The PDK used here is IHP SG13G2 with a modified .lib file: the timing, capacitance and power values were changed, while the .lef, .gds and wire RC files are unchanged. All results below are for the modified .lib, and differ from what the original PDK gives.

`src/rtl/data_mem_arbiter.sv`:
```
// Two-port arbiter/sequencer for a 256x8 single-port data memory (IDLE -> SERVE -> ACK).
// Define DATA_MEM_ARB_RR_EN for round-robin tie-break; otherwise port 0 has fixed priority.
module data_mem_arbiter (
  input  logic       CLK,
  input  logic       RST_N,
  input  logic       req0,
  input  logic       req1,
  input  logic [7:0] addr0,
  input  logic [7:0] addr1,
  input  logic [7:0] wdata0,
  input  logic [7:0] wdata1,
  input  logic       we0,
  input  logic       we1,
  output logic       ack0,
  output logic       ack1,
  output logic [7:0] rdata0,
  output logic [7:0] rdata1,
  output logic [7:0] mem_addr,
  output logic [7:0] mem_wdata,
  output logic       mem_we,
  input  logic [7:0] mem_rdata,
  output logic       busy,
  output logic       owner
);

  localparam logic [1:0] ST_IDLE  = 2'd0;
  localparam logic [1:0] ST_SERVE = 2'd1;
  localparam logic [1:0] ST_ACK   = 2'd2;

  logic [1:0] state_q, state_d;
  logic       owner_q, owner_d;
  logic [7:0] rdata0_q, rdata0_d;
  logic [7:0] rdata1_q, rdata1_d;

  logic       tieWinner;
  logic       winner;
  logic       serving;
  logic [7:0] selAddr;
  logic [7:0] selWdata;
  logic       selWe;

`ifdef DATA_MEM_ARB_RR_EN
  assign tieWinner = ~owner_q;
`else
  assign tieWinner = 1'b0;
`endif

  // A lone requester always wins; only a tie consults the configured policy.
  assign winner = (req0 && req1) ? tieWinner : req1;

  assign serving  = (state_q == ST_SERVE);
  assign selAddr  = owner_q ? addr1  : addr0;
  assign selWdata = owner_q ? wdata1 : wdata0;
  assign selWe    = owner_q ? we1    : we0;

  always_comb begin
    state_d = state_q;
    owner_d = owner_q;
    case (state_q)
      ST_IDLE: begin
        if (req0 || req1) begin
          owner_d = winner;
          state_d = ST_SERVE;
        end
      end
      ST_SERVE: state_d = ST_ACK;
      ST_ACK:   state_d = ST_IDLE;
      default:  state_d = ST_IDLE;
    endcase
  end

  // Read data is captured on the SERVE->ACK edge; writes leave the port's rdata alone.
  always_comb begin
    rdata0_d = rdata0_q;
    rdata1_d = rdata1_q;
    if (serving && !selWe) begin
      if (owner_q) rdata1_d = mem_rdata;
      else         rdata0_d = mem_rdata;
    end
  end

  always_ff @(posedge CLK or negedge RST_N) begin
    if (!RST_N) begin
      state_q  <= ST_IDLE;
      owner_q  <= 1'b1;
      rdata0_q <= 8'h00;
      rdata1_q <= 8'h00;
    end else begin
      state_q  <= state_d;
      owner_q  <= owner_d;
      rdata0_q <= rdata0_d;
      rdata1_q <= rdata1_d;
    end
  end

  // Memory strobes derive only from the state, so an async reset kills mem_we at once.
  assign mem_addr  = serving ? selAddr  : 8'h00;
  assign mem_wdata = serving ? selWdata : 8'h00;
  assign mem_we    = serving & selWe;

  assign ack0   = (state_q == ST_ACK) & ~owner_q;
  assign ack1   = (state_q == ST_ACK) &  owner_q;
  assign rdata0 = rdata0_q;
  assign rdata1 = rdata1_q;
  assign busy   = (state_q != ST_IDLE);
  assign owner  = owner_q;

endmodule

```
`config.mk`:
```
export PLATFORM = ihp-sg13g2
export DESIGN_NAME = data_mem_arbiter
export DESIGN_NICKNAME = d
export VERILOG_FILES = /design/src/rtl/data_mem_arbiter.sv
export SDC_FILE = /design/constraint.sdc
export NUM_CORES = 1
export LEC_CHECK = 0
export ABC_AREA = 0
export BUFFER_PORTS_ARGS = -buffer_cell sg13g2_buf_4
export CAP_MARGIN = 10
export CORE_ASPECT_RATIO = 0.9
export CORE_MARGIN = 20
export CORE_UTILIZATION = 38
export DETAILED_ROUTE_END_ITERATION = 10
export GPL_TIMING_DRIVEN = 0
export HOLD_SLACK_MARGIN = 0.05
export LIB_FILES = /design/modified/sg13g2_stdcell_typ_1p20V_25C.lib
export MAX_ROUTING_LAYER = Metal4
export PLACE_DENSITY = 0.77
export RECOVER_POWER = 100
export SLEW_MARGIN = 20
export SYNTH_ARGS = -nofsm -noshare
export SYNTH_HDL_FRONTEND = slang
export SYNTH_SLANG_ARGS = --single-unit
```
`constraint.sdc`:
```
create_clock -name CLK -period 0.95 [get_ports CLK]
set_clock_uncertainty 0.15 [all_clocks]
set_input_delay 0.1425 -clock CLK [delete_from_list [all_inputs] [get_ports CLK]]
set_output_delay 0.1425 -clock CLK [all_outputs]
set_load 0.02 [all_outputs]
```
`ihp-sg13g2_excerpts/config.mk`:
```
# Excerpt of ihp-sg13g2/config.mk
# A value set with ?= is a default, which the design's own settings replace.
export DONT_USE_CELLS += \
sg13g2_lgcp_1 \
sg13g2_sighold \
sg13g2_slgcp_1 \
sg13g2_dfrbp_2
export IO_PLACER_V ?= Metal2
export IO_PLACER_H ?= Metal3
export MIN_ROUTING_LAYER    ?= Metal2
export MAX_ROUTING_LAYER    ?= Metal5
```
`ihp-sg13g2_excerpts/tech.lef`:
```
# Excerpt of ihp-sg13g2/lef/sg13g2_tech.lef
LAYER Metal1
  TYPE ROUTING ;
  DIRECTION HORIZONTAL ;
  PITCH 0.42 ;
  WIDTH 0.16 ;
END Metal1
LAYER Metal2
  TYPE ROUTING ;
  DIRECTION VERTICAL ;
  PITCH 0.48 ;
  WIDTH 0.20 ;
END Metal2
LAYER Metal3
  TYPE ROUTING ;
  DIRECTION HORIZONTAL ;
  PITCH 0.42 ;
  WIDTH 0.20 ;
END Metal3
LAYER Metal4
  TYPE ROUTING ;
  DIRECTION VERTICAL ;
  PITCH 0.48 ;
  WIDTH 0.20 ;
END Metal4
LAYER Metal5
  TYPE ROUTING ;
  DIRECTION HORIZONTAL ;
  PITCH 0.42 ;
  WIDTH 0.20 ;
END Metal5
# Excerpt of ihp-sg13g2/lef/sg13g2_stdcell.lef
SITE CoreSite
  CLASS CORE ;
  SIZE 0.48 BY 3.78 ;
END CoreSite
```
`ihp-sg13g2_excerpts/setRC.tcl`:
```
# Excerpt of ihp-sg13g2/setRC.tcl
# kohm/um and pF/um, for estimates until the routed wires are extracted.
set_layer_rc -layer Metal2 -resistance 2.53519E-03 -capacitance 1.69121E-04
set_layer_rc -layer Metal3 -resistance 1.54329E-03 -capacitance 1.82832E-04
set_layer_rc -layer Metal4 -resistance 6.31424E-04 -capacitance 1.66454E-04
set_layer_rc -layer Metal5 -resistance 6.84051E-04 -capacitance 8.57431E-05
set_wire_rc -signal -resistance 2.07259E-03 -capacitance 1.73072E-04
set_wire_rc -clock -resistance 2.48603E-03 -capacitance 1.44812E-04
```
`ihp-sg13g2_excerpts/modified/cells.lib`:
```
/* modified .lib: these are not the original PDK's values */
/* An excerpt, not the whole library; the values are the modified ones that the flow read. Cells:
   for some kinds of gate, the type with the most instances after synthesis (run 1). Some cells of
   the worst setup path after synthesis (run 1) are included. Some of that path's arcs have their
   delay table, with only the index points near the path's slews and loads. Further tables are
   examples, with their first few index points only. Other cells, attributes and tables are omitted.
   */
/* /design/modified/sg13g2_stdcell_typ_1p20V_25C.lib (modified) */
library (sg13g2_stdcell_typ_1p20V_25C) {
  delay_model : table_lookup;
  capacitive_load_unit (1,pf);
  leakage_power_unit : "1pW";
  time_unit : "1ns";
  voltage_unit : "1V";
  nom_voltage : 1.2;
  power_lut_template (POWER_7x7ds1) {
    variable_1 : input_transition_time;
    variable_2 : total_output_net_capacitance;
  }
  lu_table_template (TIMING_DELAY_7x7ds1) {
    variable_1 : input_net_transition;
    variable_2 : total_output_net_capacitance;
  }
  power_lut_template (passive_POWER_7x1ds1) {
    variable_1 : input_transition_time;
  }
  cell (sg13g2_a21oi_1) {
    area : 9.072;
    cell_leakage_power : 223.23;
    pin (Y) {
      direction : "output";
      function : "!((A1*A2)+B1)";
      timing () {
        related_pin : "A2";
        timing_sense : negative_unate;
        timing_type : combinational;
        cell_rise (TIMING_DELAY_7x7ds1) {
          index_1 ("0.0186, 0.0966");
          index_2 ("0.001, 0.0234");
          values ( \
            "0.0637368, 0.216283", \
            "0.0964244, 0.254779" \
          );
        }
      }
    }
    pin (A1) {
      direction : "input";
      capacitance : 0.00319476;
    }
    pin (A2) {
      direction : "input";
      capacitance : 0.00323246;
    }
    pin (B1) {
      direction : "input";
      capacitance : 0.00305099;
    }
  }
  cell (sg13g2_and2_1) {
    area : 9.072;
    cell_leakage_power : 283.477;
    pin (X) {
      direction : "output";
      function : "(A*B)";
      timing () {
        related_pin : "A";
        timing_sense : positive_unate;
        timing_type : combinational;
        cell_rise (TIMING_DELAY_7x7ds1) {
          index_1 ("0.0186, 0.0966, 0.174");
          index_2 ("0.001, 0.0234");
          values ( \
            "0.0696124, 0.141836", \
            "0.103412, 0.176657", \
            "0.125592, 0.199705" \
          );
        }
      }
    }
    pin (A) {
      direction : "input";
      capacitance : 0.00292394;
    }
    pin (B) {
      direction : "input";
      capacitance : 0.00291654;
    }
  }
  cell (sg13g2_buf_1) {
    area : 7.2576;
    pin (X) {
      direction : "output";
      function : "A";
      timing () {
        related_pin : "A";
        timing_sense : positive_unate;
        timing_type : combinational;
        cell_rise (TIMING_DELAY_7x7ds1) {
          index_1 ("0.0186, 0.0966, 0.174");
          index_2 ("0.039, 0.0648");
          values ( \
            "0.171602, 0.249285", \
            "0.208305, 0.285865", \
            "0.23149, 0.309181" \
          );
        }
      }
    }
    pin (A) {
      direction : "input";
      capacitance : 0.00278397;
    }
  }
  cell (sg13g2_buf_4) {
    area : 14.5152;
    cell_leakage_power : 630.852;
    pin (X) {
      direction : "output";
      function : "A";
    }
    pin (A) {
      direction : "input";
      capacitance : 0.00455364;
    }
  }
  cell (sg13g2_dfrbpq_1) {
    area : 48.9888;
    cell_leakage_power : 939.349;
    pin (Q) {
      direction : "output";
      function : "IQ";
      timing () {
        related_pin : "CLK";
        timing_sense : non_unate;
        timing_type : rising_edge;
        cell_fall (TIMING_DELAY_7x7ds1) {
          index_1 ("0.0186, 0.0966");
          index_2 ("0.001, 0.0234, 0.039");
          values ( \
            "0.172799, 0.234212, 0.272979", \
            "0.214921, 0.276475, 0.315395" \
          );
        }
      }
    }
    pin (CLK) {
      direction : "input";
      capacitance : 0.00268659;
      internal_power () {
        rise_power (passive_POWER_7x1ds1) {
          index_1 ("0.0186, 0.0966");
          values ( \
            "0.0079537, 0.00767556" \
          );
        }
      }
    }
    pin (D) {
      direction : "input";
      capacitance : 0.00137703;
    }
    pin (RESET_B) {
      direction : "input";
      capacitance : 0.00493406;
    }
    ff (IQ,IQN) {
      clear : "RESET_B'";
      clocked_on : "CLK";
      next_state : "D";
    }
  }
  cell (sg13g2_inv_1) {
    area : 5.4432;
    cell_leakage_power : 86.3144;
    pin (Y) {
      direction : "output";
      function : "!(A)";
      timing () {
        related_pin : "A";
        timing_sense : negative_unate;
        timing_type : combinational;
        cell_rise (TIMING_DELAY_7x7ds1) {
          index_1 ("0.0186, 0.0966");
          index_2 ("0.0234, 0.039");
          values ( \
            "0.0653706, 0.0986655", \
            "0.0980818, 0.132703" \
          );
        }
      }
    }
    pin (A) {
      direction : "input";
      capacitance : 0.00278143;
    }
  }
  cell (sg13g2_mux2_1) {
    area : 18.144;
    cell_leakage_power : 298.07;
    pin (X) {
      direction : "output";
      function : "(!S*A0)+(S*A1)";
      timing () {
        related_pin : "A0";
        timing_sense : positive_unate;
        timing_type : combinational;
        cell_rise (TIMING_DELAY_7x7ds1) {
          index_1 ("0.0186, 0.0966");
          index_2 ("0.001, 0.0234, 0.039");
          values ( \
            "0.093315, 0.176728, 0.229158", \
            "0.135262, 0.219067, 0.271612" \
          );
        }
      }
      internal_power () {
        related_pin : "S";
        rise_power (POWER_7x7ds1) {
          index_1 ("0.0186, 0.0966");
          index_2 ("0.001, 0.0234, 0.039");
          values ( \
            "0.00698911, 0.00728217, 0.00730335", \
            "0.00691878, 0.00719698, 0.00724195" \
          );
        }
      }
    }
    pin (A0) {
      direction : "input";
      capacitance : 0.00280836;
    }
    pin (A1) {
      direction : "input";
      capacitance : 0.00291346;
    }
    pin (S) {
      direction : "input";
      capacitance : 0.00510081;
    }
  }
  cell (sg13g2_nand2_1) {
    area : 7.2576;
    cell_leakage_power : 195.802;
    pin (Y) {
      direction : "output";
      function : "!(A*B)";
      timing () {
        related_pin : "A";
        timing_sense : negative_unate;
        timing_type : combinational;
        cell_fall (TIMING_DELAY_7x7ds1) {
          index_1 ("0.174, 0.3294");
          index_2 ("0.001, 0.0234");
          values ( \
            "0.0565645, 0.17303", \
            "0.0716672, 0.221153" \
          );
        }
      }
      internal_power () {
        related_pin : "B";
        rise_power (POWER_7x7ds1) {
          index_1 ("0.0186, 0.0966");
          index_2 ("0.001, 0.0234, 0.039");
          values ( \
            "0.00212915, 0.00229019, 0.00226325", \
            "0.00196264, 0.0021416, 0.00214727" \
          );
        }
      }
    }
    pin (A) {
      direction : "input";
      capacitance : 0.00285707;
    }
    pin (B) {
      direction : "input";
      capacitance : 0.00294834;
    }
  }
  cell (sg13g2_nor2b_1) {
    area : 9.072;
    cell_leakage_power : 298.291;
    pin (Y) {
      direction : "output";
      function : "!(A+!B_N)";
      timing () {
        related_pin : "A";
        timing_sense : negative_unate;
        timing_type : combinational;
        cell_rise (TIMING_DELAY_7x7ds1) {
          index_1 ("0.0186, 0.0966");
          index_2 ("0.001, 0.0234");
          values ( \
            "0.0395606, 0.188259", \
            "0.0652446, 0.227763" \
          );
        }
      }
    }
    pin (A) {
      direction : "input";
      capacitance : 0.003362;
    }
    pin (B_N) {
      direction : "input";
      capacitance : 0.00260582;
    }
  }
  cell (sg13g2_o21ai_1) {
    area : 9.072;
    cell_leakage_power : 187.427;
    pin (Y) {
      direction : "output";
      function : "!((A1+A2)*B1)";
      timing () {
        related_pin : "A1";
        timing_sense : negative_unate;
        timing_type : combinational;
        cell_rise (TIMING_DELAY_7x7ds1) {
          index_1 ("0.0186, 0.0966, 0.174");
          index_2 ("0.001, 0.0234, 0.039");
          values ( \
            "0.046789, 0.156539, 0.231689", \
            "0.0667438, 0.179222, 0.25457", \
            "0.0797188, 0.198635, 0.274259" \
          );
        }
      }
    }
    pin (A1) {
      direction : "input";
      capacitance : 0.00424815;
    }
    pin (A2) {
      direction : "input";
      capacitance : 0.00420916;
    }
    pin (B1) {
      direction : "input";
      capacitance : 0.00404413;
    }
  }
  cell (sg13g2_or3_1) {
    area : 12.7008;
    cell_leakage_power : 212.146;
    pin (X) {
      direction : "output";
      function : "(A+B+C)";
      timing () {
        related_pin : "A";
        timing_sense : positive_unate;
        timing_type : combinational;
        cell_rise (TIMING_DELAY_7x7ds1) {
          index_1 ("0.0186, 0.0966, 0.174");
          index_2 ("0.001, 0.0234, 0.039");
          values ( \
            "0.0484173, 0.0991478, 0.13193", \
            "0.0790815, 0.130108, 0.16286", \
            "0.0999292, 0.151774, 0.184499" \
          );
        }
      }
    }
    pin (A) {
      direction : "input";
      capacitance : 0.00293148;
    }
    pin (B) {
      direction : "input";
      capacitance : 0.00285622;
    }
    pin (C) {
      direction : "input";
      capacitance : 0.00271548;
    }
  }
}
```
(results with the modified .lib)
### Use of the excerpt's cells after synthesis (run 1)

Cells by type:

| cell type | number | total area (µm²) |
|---|---|---|
| nand2_1 | 34 | 246.8 |
| dfrbpq_1 | 19 | 930.8 |
| a21oi_1 | 18 | 163.3 |
| mux2_1 | 16 | 290.3 |
| buf_4 | 3 | 43.5 |
| buf_1 | 3 | 21.8 |
| inv_1 | 3 | 16.3 |
| and2_1 | 2 | 18.1 |
| o21ai_1 | 2 | 18.1 |
| or3_1 | 1 | 12.7 |
| nor2b_1 | 1 | 9.1 |
| other types (5) | 5 | 47.2 |
| all cells | 107 | 1,818.0 |

### Slew, load and delay along the worst setup path after synthesis (run 1)

Ideal clock, no wire load.

| start of the path | value |
|---|---|
| kind | reg2out |
| clock arrival at the launching flip-flop | 0.0000 ns |

Arcs:

| cell type | timing arc | edge in and out | input transition (ns) | fanout | load (pF) | cell delay (ns) | arrival at the output (ns) |
|---|---|---|---|---|---|---|---|
| dfrbpq_1 | CLK->Q | rise->fall | 0.0000 | 4 | 0.0112 | 0.1908 | 0.1908 |
| inv_1 | A->Y | fall->rise | 0.0491 | 10 | 0.0289 | 0.0901 | 0.2809 |
| buf_1 | A->X | rise->rise | 0.0970 | 10 | 0.0461 | 0.2298 | 0.5107 |
| nand2_1 | A->Y | rise->fall | 0.2111 | 1 | 0.0032 | 0.0723 | 0.5830 |
| a21oi_1 | A2->Y | fall->rise | 0.0542 | 1 | 0.0200 | 0.2103 | 0.7933 |

| at the end point | value |
|---|---|
| data arrival time | 0.7933 ns |
| data required time | 0.6575 ns |
| slack | -0.1358 ns |

(results with the modified .lib)
==> impl_metrics.csv, run 1 <==
group,metric,value,unit
floorplanning,pin_count,83,
power,power.share.combinational,68.4,%
global_routing,grt_antenna_before_repair,0,
detailed_routing,final_antenna_net_count,0,
detailed_routing,routed_wire_length_per_instance,38.9,µm
floorplanning,core_region_area,4380,µm²
placed_design,place_congestion,0.628,
layout,n_fill_cell,111,
synthesis,synthDominantCellAreaShare,51.2,%
clocking,clock_tree_from_tritoncts,"built",
run,max_cap_violations,0,
layout,antenna_cells,0,
timing,max-slew-margin-rel,89.7,%
layout,relative_area_change_from_synthesis_to_final_layout,120,%
floorplanning,die_w,113,µm
synthesis,synth_cell_types,16,
power,netSwitchingFraction,33.4,%
layout,register_area,936,µm²
worst_hold_path,hold_path_startpoint,"rdata1[7]",
detailed_routing,wl_metal2,5.51,mm
global_routing,grt_usage,12.3,%
timing,report.final.slew_viol_count,0,
timing,report.final.setup_viol,38,
clocking,ctsRootBufferMaster,"buf_4",
detailed_routing,route.vias.total,1393,
timing,transition_time_at_the_pin_with_the_least_slew_margin,0.258,ns
power,power.sequential.fraction,23.8,%
detailed_routing,wl_metal4,681,µm
synthesis,ys_seq_elements,19,
clocking,clock_path_buffers,2,
synthesis,synthTopCellsByCount,"nand2_1 (34), dfrbpq_1 (19), a21oi_1 (18)",
detailed_routing,metal3_length,2.60,mm
floorplanning,floorplan.initialDensity,41.5,%
timing,unrepaired_setup_endpoints_after_global_routing,"true",
power,max-vdd-ir-drop,0.00726,V
synthesis,synth_fp_nets,153,
power,internal_power,0.00387,W
critical_path,timing.rr.start,"state_q[1]",
layout,design_area,4000,µm²
global_routing,via_count_of_the_first_global_routing_pass,1327,
detailed_routing,drt_iter0_markers,98,
synthesis,syn-mean-instance-area,17.0,µm²
clocking,tritoncts_num_sinks,19,
power,total_leakage_power,152,nW
detailed_routing,vias_per_cell,6.16,
layout,finish.net_count,273,
synthesis,synth-seq-area-share,51.2,%
detailed_routing,wirelength,8.80,mm
clocking,clk-insertion-delay-late,0.21,ns
synthesis,postSynth.topFlopCell,"dfrbpq_1",
layout,drive_above_1_share,58.8,%
synthesis,netlist_instances,107,
timing,post-route-period-util,146,%
clocking,tritoncts.num_buffers,5,
power,power_frac_clock,7.8,%
global_routing,globalRoute.totalOverflow,0,
placed_design,pre_cts_ws,-0.568,ns
timing,finalHoldViolations,0,
synthesis,synth_top_cell_by_area,"dfrbpq_1",
critical_path,crit_fanout,7,
synthesis,yosys.cell_count.top_type,"nand2_1",
timing,final.min_clock_period,1.39,ns
synthesis,ys.warnings.count,1,
detailed_routing,post-route-drc-count,0,
power,net-switching-power,0.00194,W
outcome,status,"complete, but fails checks",
clocking,path_clk_slew,0.05,ns
worst_hold_path,min_path_type,"reg -> reg",
layout,multi_input_area,911,µm²
global_routing,grt_pass1_wl,10.9,mm
placed_design,placement.cell_area,3150,µm²
floorplanning,std_cell_rows,16,
critical_path,timing.critical_path.from,"state_q[1]",
critical_path,end_kind,"output port",
timing,finalWorstSetupSlack,-0.442,ns
timing,fmax,719,MHz
critical_path,timing.critical_path.from_type,"flip-flop",
power,power.density,1450,nW/µm²
critical_path,critical_path_required,0.66,ns
critical_path,worst-endpoint-arrival,1.10,ns
detailed_routing,drt_first_pass_iters,4,
synthesis,post_synth_instance_area,1820,µm²
outcome,violations_in_the_final_reports,"setup timing",
clocking,cts-htree-levels,2,
placed_design,dp_hpwl,5.33,mm
floorplanning,floorplan.die_area,11900,µm²
timing,drv_fanout,0,
floorplanning,die_boundary_height,106,µm
global_routing,largest_net_degree_at_the_start_of_global_routing,9,
critical_path,worst-setup-path-type,"reg -> out",
synthesis,ys_top_cells_by_area,"dfrbpq_1 (51%), mux2_1 (16%), nand2_1 (14%)",
floorplanning,n_tap_cell,0,
placed_design,number_of_buffers_inserted_by_port_buffering,82,
==> what timing repair did <==
| item | in CTS | in global routing |
|---|---|---|
| setup buffers | 9 | 5 |
| hold buffers | 10 | 0 |
| pin swaps | 1 | 6 |
| endpoints found under the hold margin | 18 | 0 |
| endpoints found under the setup margin | 38 | 38 |
| resized for setup | 40 | 24 |
==> flip-flops by register name, indices dropped and copies added, names as in the netlist <==
name / flops
rdata1: 8
owner: 1
rdata0: 8
state_q: 2
==> final cells by class <==
type / count / share of cell area, %
buffer: 6 / 5.17
timing repair buffer: 114 / 45.9
multi-input combinational: 77 / 22.7
inverter: 4 / 0.816
sequential: 19 / 23.4
clock buffer: 5 / 1.81
clock inverter: 1 / 0.136
==> logic make-up after synthesis <==
kind of cell           synth area share, %
and+or+nand+nor                       17.5
AOI/OAI and AO/OA                     9.98
muxes                                 16.0
DFF                                   51.2
buffers and inverters                 5.39
==> worst paths after layout <==
path                                     end  slack [ns]  cells past startpoint
worst max-delay path            mem_wdata[2]       -0.44                      5
worst min-delay path               rdata1[7]        0.23                      1
worst max register to register     rdata0[5]       -0.31                      6
worst min register to register     rdata1[7]        0.23                      1
max in group asynchronous          rdata0[0]        0.03                      3
min in group asynchronous          rdata1[6]        0.28                      2
==> layout by cell type (no fill, tap or decap) <==
master | netlist | layout
a21oi_2 | 0 | 17
nand2b_2 | 0 | 1
mux2_1 | 16 | 16
nand2_1 | 34 | 29
dfrbpq_1 | 19 | 16
inv_4 | 0 | 2
a21oi_1 | 18 | 1
or2_2 | 0 | 1
nand2_2 | 0 | 5
buf_2 | 1 | 3
dfrbpq_2 | 0 | 3
and2_1 | 2 | 2
buf_1 | 3 | 11
nand3b_1 | 1 | 1
or3_1 | 1 | 1
dlygate4sd2_1 | 0 | 1
o21ai_1 | 2 | 2
inv_1 | 3 | 3
buf_4 | 3 | 77
dlygate4sd3_1 | 0 | 10
nor2b_2 | 0 | 1
buf_8 | 0 | 15
buf_16 | 0 | 8
==> metal layers <==
layer   track usage (%)  vias to the layer above  part of all wire (%)
Metal2             28.6                      689                    63
Metal1                -                      611                     -
Metal5                -                        -                     0
Metal3             8.98                       93                    30
Metal4            0.574                        0                   7.7
==> power groups by stage <==
stage          Sequential, W  Combinational [W]  Clock (W)
2_1_floorplan        0.00147           0.000917          0
3_3_place_gp         0.00132            0.00231          0
3_5_place_dp         0.00135            0.00244          0
4_1_cts              0.00135            0.00345   0.000441
5_1_grt              0.00141            0.00412   0.000490
6_report             0.00139            0.00398   0.000455
==> through the flow <==
| stage | TNS, ns | hold slack (ns) | cells | util (%) | power (W) |
|---|---|---|---|---|---|
| 4_1_cts | -11.11 | 0.153 | 223 | 86.6 | 0.00524 |
| 2_1_floorplan | -1.41 | 0.0958 | 107 | - | 0.00239 |
| 6_report | -12.75 | 0.232 | 226 | 91.3 | 0.00582 |
| 5_1_grt | -14.72 | 0.237 | 226 | 91.3 | 0.00602 |
| 3_5_place_dp | -9.43 | 0.186 | 198 | 71.8 | 0.00379 |
| 3_3_place_gp | -4.46 | 0.171 | 189 | 70.3 | 0.00364 |
==> worst max-delay path, stage by stage, from the launching register on <==
cell and delay (ns):
dfrbpq_2 0.22, nand2b_2 0.14, buf_16 0.12, buf_2 0.14
a21oi_2 0.12, buf_4 0.14
No activity file was read; power rests on OpenSTA's default activity.
==> inputs of run 2 (changes only) <==
Settings changed: CELL_PAD_IN_SITES_DETAIL_PLACEMENT set to 1, CELL_PAD_IN_SITES_GLOBAL_PLACEMENT set to 2, CORE_UTILIZATION 38 to 21, PLACE_DENSITY 0.77 to unset, PLACE_DENSITY_LB_ADDON set to 0.1.
(results with the modified .lib)
==> impl_metrics.csv, run 2 (synthesis gave the netlist of run 1 again) <==
group,metric,value,unit
detailed_routing,final_antenna_net_count,0,
layout,finish.net_count,269,
critical_path,critical_path_required,0.66,ns
clocking,path_clk_slew,0.04,ns
power,total_leakage_power,384,nW
detailed_routing,post-route-drc-count,0,
timing,fmax,738,MHz
global_routing,grt_pass1_wl,9.64,mm
global_routing,via_count_of_the_first_global_routing_pass,1248,
worst_hold_path,min_path_type,"in -> reg",
critical_path,timing.critical_path.from_type,"flip-flop",
critical_path,worst_r2r_endpoint,"rdata0[0]",
placed_design,number_of_buffers_inserted_by_port_buffering,82,
layout,antenna_cells,0,
timing,finalWorstSetupSlack,-0.404,ns
critical_path,ff2ff_path_depth,8,
power,max-vdd-ir-drop,0.00734,V
layout,n_fill_cell,561,
clocking,tritoncts.num_buffers,5,
power,power.density,1330,nW/µm²
floorplanning,die_boundary_height,128,µm
layout,layout.cells.most_common,"buf_4",
timing,max-slew-margin-rel,90.2,%
critical_path,critical_path.max_stage_delay,0.21,ns
layout,drive_above_1_share,51.8,%
power,power.sequential.fraction,26.4,%
placed_design,dp_hpwl,5.19,mm
critical_path,worst-endpoint-arrival,1.06,ns
floorplanning,pin_count,83,
clocking,clock_tree_from_tritoncts,"built",
global_routing,grt_antenna_before_repair,0,
global_routing,grt_usage,7.05,%
run,max_cap_violations,0,
detailed_routing,vias_per_cell,4.77,
power,power.share.combinational,64.9,%
timing,transition_time_at_the_pin_with_the_least_slew_margin,0.246,ns
critical_path,crit_top_cell,"buf_16",
clocking,clock_path_buffers,2,
timing,drv_fanout,0,
power,power_frac_clock,8.8,%
clocking,cts-htree-levels,2,
timing,finalSetupTns,-12.06,ns
critical_path,timing.rr.start,"state_q[1]",
global_routing,globalRoute.totalOverflow,0,
power,net-switching-power,0.00161,W
detailed_routing,drt_first_pass_iters,2,
detailed_routing,drt_iter0_markers,12,
critical_path,crit_fanout,8,
critical_path,critical_path.cell_chain,"nand2b_1, buf_8, buf_16, buf_16, buf_16, a21oi_2, buf_8",
detailed_routing,wirelength,6.36,mm
detailed_routing,metal3_length,2.59,mm
floorplanning,std_cell_rows,22,
detailed_routing,wl_metal2,3.78,mm
power,internal_power,0.00338,W
floorplanning,floorplan.initialDensity,22.4,%
detailed_routing,wl_metal4,0,µm
critical_path,worst-setup-path-type,"reg -> out",
timing,report.final.setup_viol,37,
floorplanning,die_w,138,µm
clocking,tritoncts_num_sinks,19,
detailed_routing,routed_wire_length_per_instance,28.7,µm
floorplanning,floorplan.die_area,17700,µm²
timing,finalHoldViolations,0,
critical_path,end_kind,"output port",
global_routing,largest_net_degree_at_the_start_of_global_routing,9,
critical_path,critical_path.slowest_cell,"dfrbpq_2",
floorplanning,n_tap_cell,0,
timing,report.final.slew_viol_count,0,
timing,fin_worst_hold_slack,0.213,ns
power,netSwitchingFraction,32.3,%
critical_path,minimum_setup_slack_among_reg_to_reg_paths,-0.33,ns
detailed_routing,route.vias.total,1060,
outcome,status,"complete, but fails checks",
timing,post-route-period-util,143,%
placed_design,pre_cts_ws,-0.580,ns
clocking,ctsRootBufferMaster,"buf_4",
outcome,violations_in_the_final_reports,"setup timing",
clocking,clk-insertion-delay-late,0.21,ns
layout,layout_common_cells,"buf_4 (68), nand2_1 (31), buf_1 (23), a21oi_2 (17)",
floorplanning,core_region_area,8100,µm²
timing,final.min_clock_period,1.35,ns
critical_path,timing.critical_path.from,"state_q[1]",
layout,relative_area_change_from_synthesis_to_final_layout,106,%
placed_design,place_congestion,0.720,
timing,unrepaired_setup_endpoints_after_global_routing,"true",
critical_path,endpoint,"mem_wdata[4]",
-- run 2: changes by cell type in the layout (fill, tap and decap cells not counted), sizes merged --
cell / delta
buf: -4
-- run 2: worst min-delay path by stage --
stage	startpoint	endpoint	slack [ns]	cells past startpoint
after floorplan	RST_N	owner	0.1	0
after global placement	req0	owner	0.18	3
after detailed placement	req0	owner	0.18	3
after CTS	RST_N	rdata1[7]	0.16	2
after global routing	we1	rdata1[2]	0.21	4
final	we1	rdata1[2]	0.21	4
-- run 2: routing by layer --
metal,GRT usage (%),part of all wire [%]
Metal5,-,0
Metal4,0,0
Metal3,7.34,41
Metal2,13.7,59
-- run 2: layout make-up --
| class | instances | area, µm² | share of cell area [%] |
|---|---|---|---|
| Buffer | 7 | 200 | 5.33 |
| Clock buffer | 5 | 72.6 | 1.94 |
| Clock inverter | 1 | 5.44 | 0.145 |
| Inverter | 4 | 29.0 | 0.775 |
| Multi-Input combinational cell | 77 | 900 | 24.0 |
| Sequential cell | 19 | 936 | 25.0 |
| Timing Repair Buffer | 109 | 1600 | 42.8 |
-- run 2: critical path: cells and delay by family, from the launching register on --
kind	cells	cell delay (ns)
flip-flops	1	0.21
AND/OR/NAND/NOR	1	0.10
buffers and inverters	5	0.45
AO/OA/AOI/OAI	1	0.09
-- run 2: per-stage QoR --
step | utilization (%) | total power [W] | cell area, µm² | cells
global placement | 38.0 | 0.00368 | 3080 | 189
detailed placement | 38.8 | 0.00379 | 3150 | 198
floorplan | - | 0.00239 | 1890 | 107
global route | 46.2 | 0.00527 | 3740 | 222
CTS | 47.3 | 0.00532 | 3840 | 221
finish | 46.2 | 0.00499 | 3740 | 222
-- run 2: timing repair --
action / CTS / global route
hold buffers: 10 / 0
setup buffers: 7 / 1
endpoints found under the hold margin: 18 / 0
pin swaps: 4 / 0
gates resized for setup: 47 / 5
endpoints found under the setup margin: 38 / 37
-- run 2: power groups by stage --
stage	registers (W)	logic [W]	clock network (W)
after floorplan	0.00147	0.000917	0
after global placement	0.00132	0.00235	0
after detailed placement	0.00134	0.00245	0
after CTS	0.00135	0.00352	0.000450
after global routing	0.00135	0.00344	0.000480
final	0.00132	0.00324	0.000437
==> inputs of run 3 (changes only) <==
Settings changed: PLACE_DENSITY set to 0.77, PLACE_DENSITY_LB_ADDON 0.1 to unset.
(results with the modified .lib)
==> impl_metrics.csv, run 3 (synthesis gave the netlist of run 1 again) <==
group,metric,value,unit
outcome,status,"complete, but fails checks",
outcome,violations_in_the_final_reports,"setup timing",
placed_design,placement.cell_area,3150,µm²
power,internal_power,0.00352,W
clocking,tritoncts.num_buffers,5,
power,max-vdd-ir-drop,0.0119,V
detailed_routing,wirelength,6.98,mm
critical_path,timing.rr.start,"state_q[1]",
power,netSwitchingFraction,32.7,%
layout,design_area,3810,µm²
global_routing,grt_pass1_wl,10.1,mm
clocking,clock_path_buffers,2,
timing,final.min_clock_period,1.36,ns
critical_path,worst_r2r_endpoint,"rdata0[3]",
timing,report.final.slew_viol_count,0,
placed_design,number_of_buffers_inserted_by_port_buffering,82,
timing,max-slew-margin-rel,89.7,%
global_routing,via_count_of_the_first_global_routing_pass,1248,
detailed_routing,routed_wire_length_per_instance,31.3,µm
clocking,clk-insertion-delay-late,0.21,ns
timing,transition_time_at_the_pin_with_the_least_slew_margin,0.258,ns
floorplanning,die_w,138,µm
floorplanning,core_region_area,8100,µm²
clocking,ctsRootBufferMaster,"buf_4",
layout,finish.net_count,270,
layout,layout.cells.most_common,"buf_4",
placed_design,dp_hpwl,5.85,mm
floorplanning,n_tap_cell,0,
critical_path,minimum_setup_slack_among_reg_to_reg_paths,-0.34,ns
clocking,tritoncts_num_sinks,19,
detailed_routing,drt_first_pass_iters,3,
critical_path,worst-setup-path-type,"reg -> out",
global_routing,grt_usage,7.50,%
power,total_leakage_power,388,nW
critical_path,crit_fanout,8,
power,power.density,1370,nW/µm²
clocking,clock_tree_from_tritoncts,"built",
timing,post-route-period-util,143,%
floorplanning,floorplan.initialDensity,22.4,%
floorplanning,floorplan.die_area,17700,µm²
detailed_routing,route.vias.total,1110,
placed_design,place_congestion,0.734,
critical_path,end_kind,"output port",
timing,unrepaired_setup_endpoints_after_global_routing,"true",
power,power.share.combinational,66.3,%
critical_path,critical_path_required,0.66,ns
detailed_routing,drt_iter0_markers,36,
floorplanning,pin_count,83,
power,power_frac_clock,8.5,%
layout,layout_common_cells,"buf_4 (63), nand2_1 (27), buf_1 (25), dfrbpq_1 (17)",
worst_hold_path,worst_hold_path.num_cells,3,
clocking,cts-htree-levels,2,
worst_hold_path,min_path_type,"in -> reg",
power,net-switching-power,0.00171,W
global_routing,grt_antenna_before_repair,0,
clocking,path_clk_slew,0.04,ns
detailed_routing,final_antenna_net_count,0,
critical_path,timing.critical_path.from_type,"flip-flop",
layout,relative_area_change_from_synthesis_to_final_layout,109,%
timing,report.final.setup_viol,45,
run,max_cap_violations,0,
layout,drive_above_1_share,52.0,%
detailed_routing,vias_per_cell,4.98,
power,total_design_power,0.00523,W
global_routing,globalRoute.totalOverflow,0,
floorplanning,std_cell_rows,22,
power,power.sequential.fraction,25.3,%
floorplanning,die_boundary_height,128,µm
worst_hold_path,hold_path_startpoint,"we1",
timing,drv_fanout,0,
detailed_routing,wl_metal2,4.60,mm
detailed_routing,post-route-drc-count,0,
detailed_routing,wl_metal4,10,µm
critical_path,ff2ff_path_depth,8,
timing,finalWorstSetupSlack,-0.406,ns
critical_path,worst-endpoint-arrival,1.06,ns
timing,fmax,738,MHz
layout,antenna_cells,0,
timing,finalHoldViolations,0,
global_routing,largest_net_degree_at_the_start_of_global_routing,9,
worst_hold_path,hold_path_end,"rdata1[2]",
detailed_routing,metal3_length,2.37,mm
## run 3: power groups by stage
stage / Combinational [W] / Clock [W] / Sequential [W]
after global routing: 0.00364 / 0.000482 / 0.00135
after CTS: 0.00362 / 0.000447 / 0.00135
after detailed placement: 0.00248 / 0 / 0.00135
final: 0.00347 / 0.000442 / 0.00132
after global placement: 0.00234 / 0 / 0.00133
after floorplan: 0.000917 / 0 / 0.00147
## run 3: worst max-delay path by stage
stage / slack [ns] / startpoint / endpoint / depth (start not counted)
floorplan: -0.07 / state_q[1] / rdata1[0] / 5
global placement: -0.19 / owner / mem_addr[4] / 5
detailed placement: -0.59 / state_q[1] / mem_wdata[3] / 7
CTS: -0.42 / state_q[1] / mem_wdata[6] / 7
global route: -0.46 / state_q[1] / mem_addr[5] / 7
finish: -0.41 / state_q[1] / mem_addr[5] / 7
## run 3: area by class of cell
cell class / instances / area (µm²)
inverter: 4 / 29.0
clock buffer: 5 / 72.6
clock inverter: 1 / 5.44
timing repair buffer: 111 / 1680
fill: 535 / 4290
buffer: 6 / 176
multi-input combinational: 77 / 907
sequential: 19 / 934
## run 3: per-layer routing
| layer | global-route usage (%) | part of all wire (%) |
|---|---|---|
| Metal5 | - | 0 |
| Metal4 | 0 | 0.14 |
| Metal3 | 6.45 | 34 |
| Metal2 | 16.5 | 66 |
## run 3: timing repair
item | CTS | global route
hold buffers | 10 | 0
resized for setup | 54 | 4
gates cloned | 0 | 0
pin swaps | 6 | 2
hold endpoints to repair | 18 | 0
setup buffers | 7 | 3
setup endpoints to repair | 38 | 38
## run 3: worst max-delay path, cell delays in order, from the launching register on
cell and delay [ns]:
dfrbpq_2 0.21, nand2b_1 0.10, buf_8 0.10, buf_16 0.08, buf_16 0.08, buf_16 0.08, a21oi_2 0.09, buf_8 0.11
## run 3: per-stage QoR
step | setup TNS (ns) | worst slack (ns) | hold slack, ns | utilization (%) | cells
floorplan | -1.41 | -0.0709 | 0.0958 | - | 107
global placement | -4.27 | -0.191 | 0.176 | 38.0 | 189
detailed placement | -15.15 | -0.588 | 0.177 | 38.8 | 198
CTS | -12.49 | -0.419 | 0.147 | 47.6 | 220
global route | -14.86 | -0.460 | 0.189 | 47.0 | 223
finish | -12.56 | -0.406 | 0.186 | 47.0 | 223
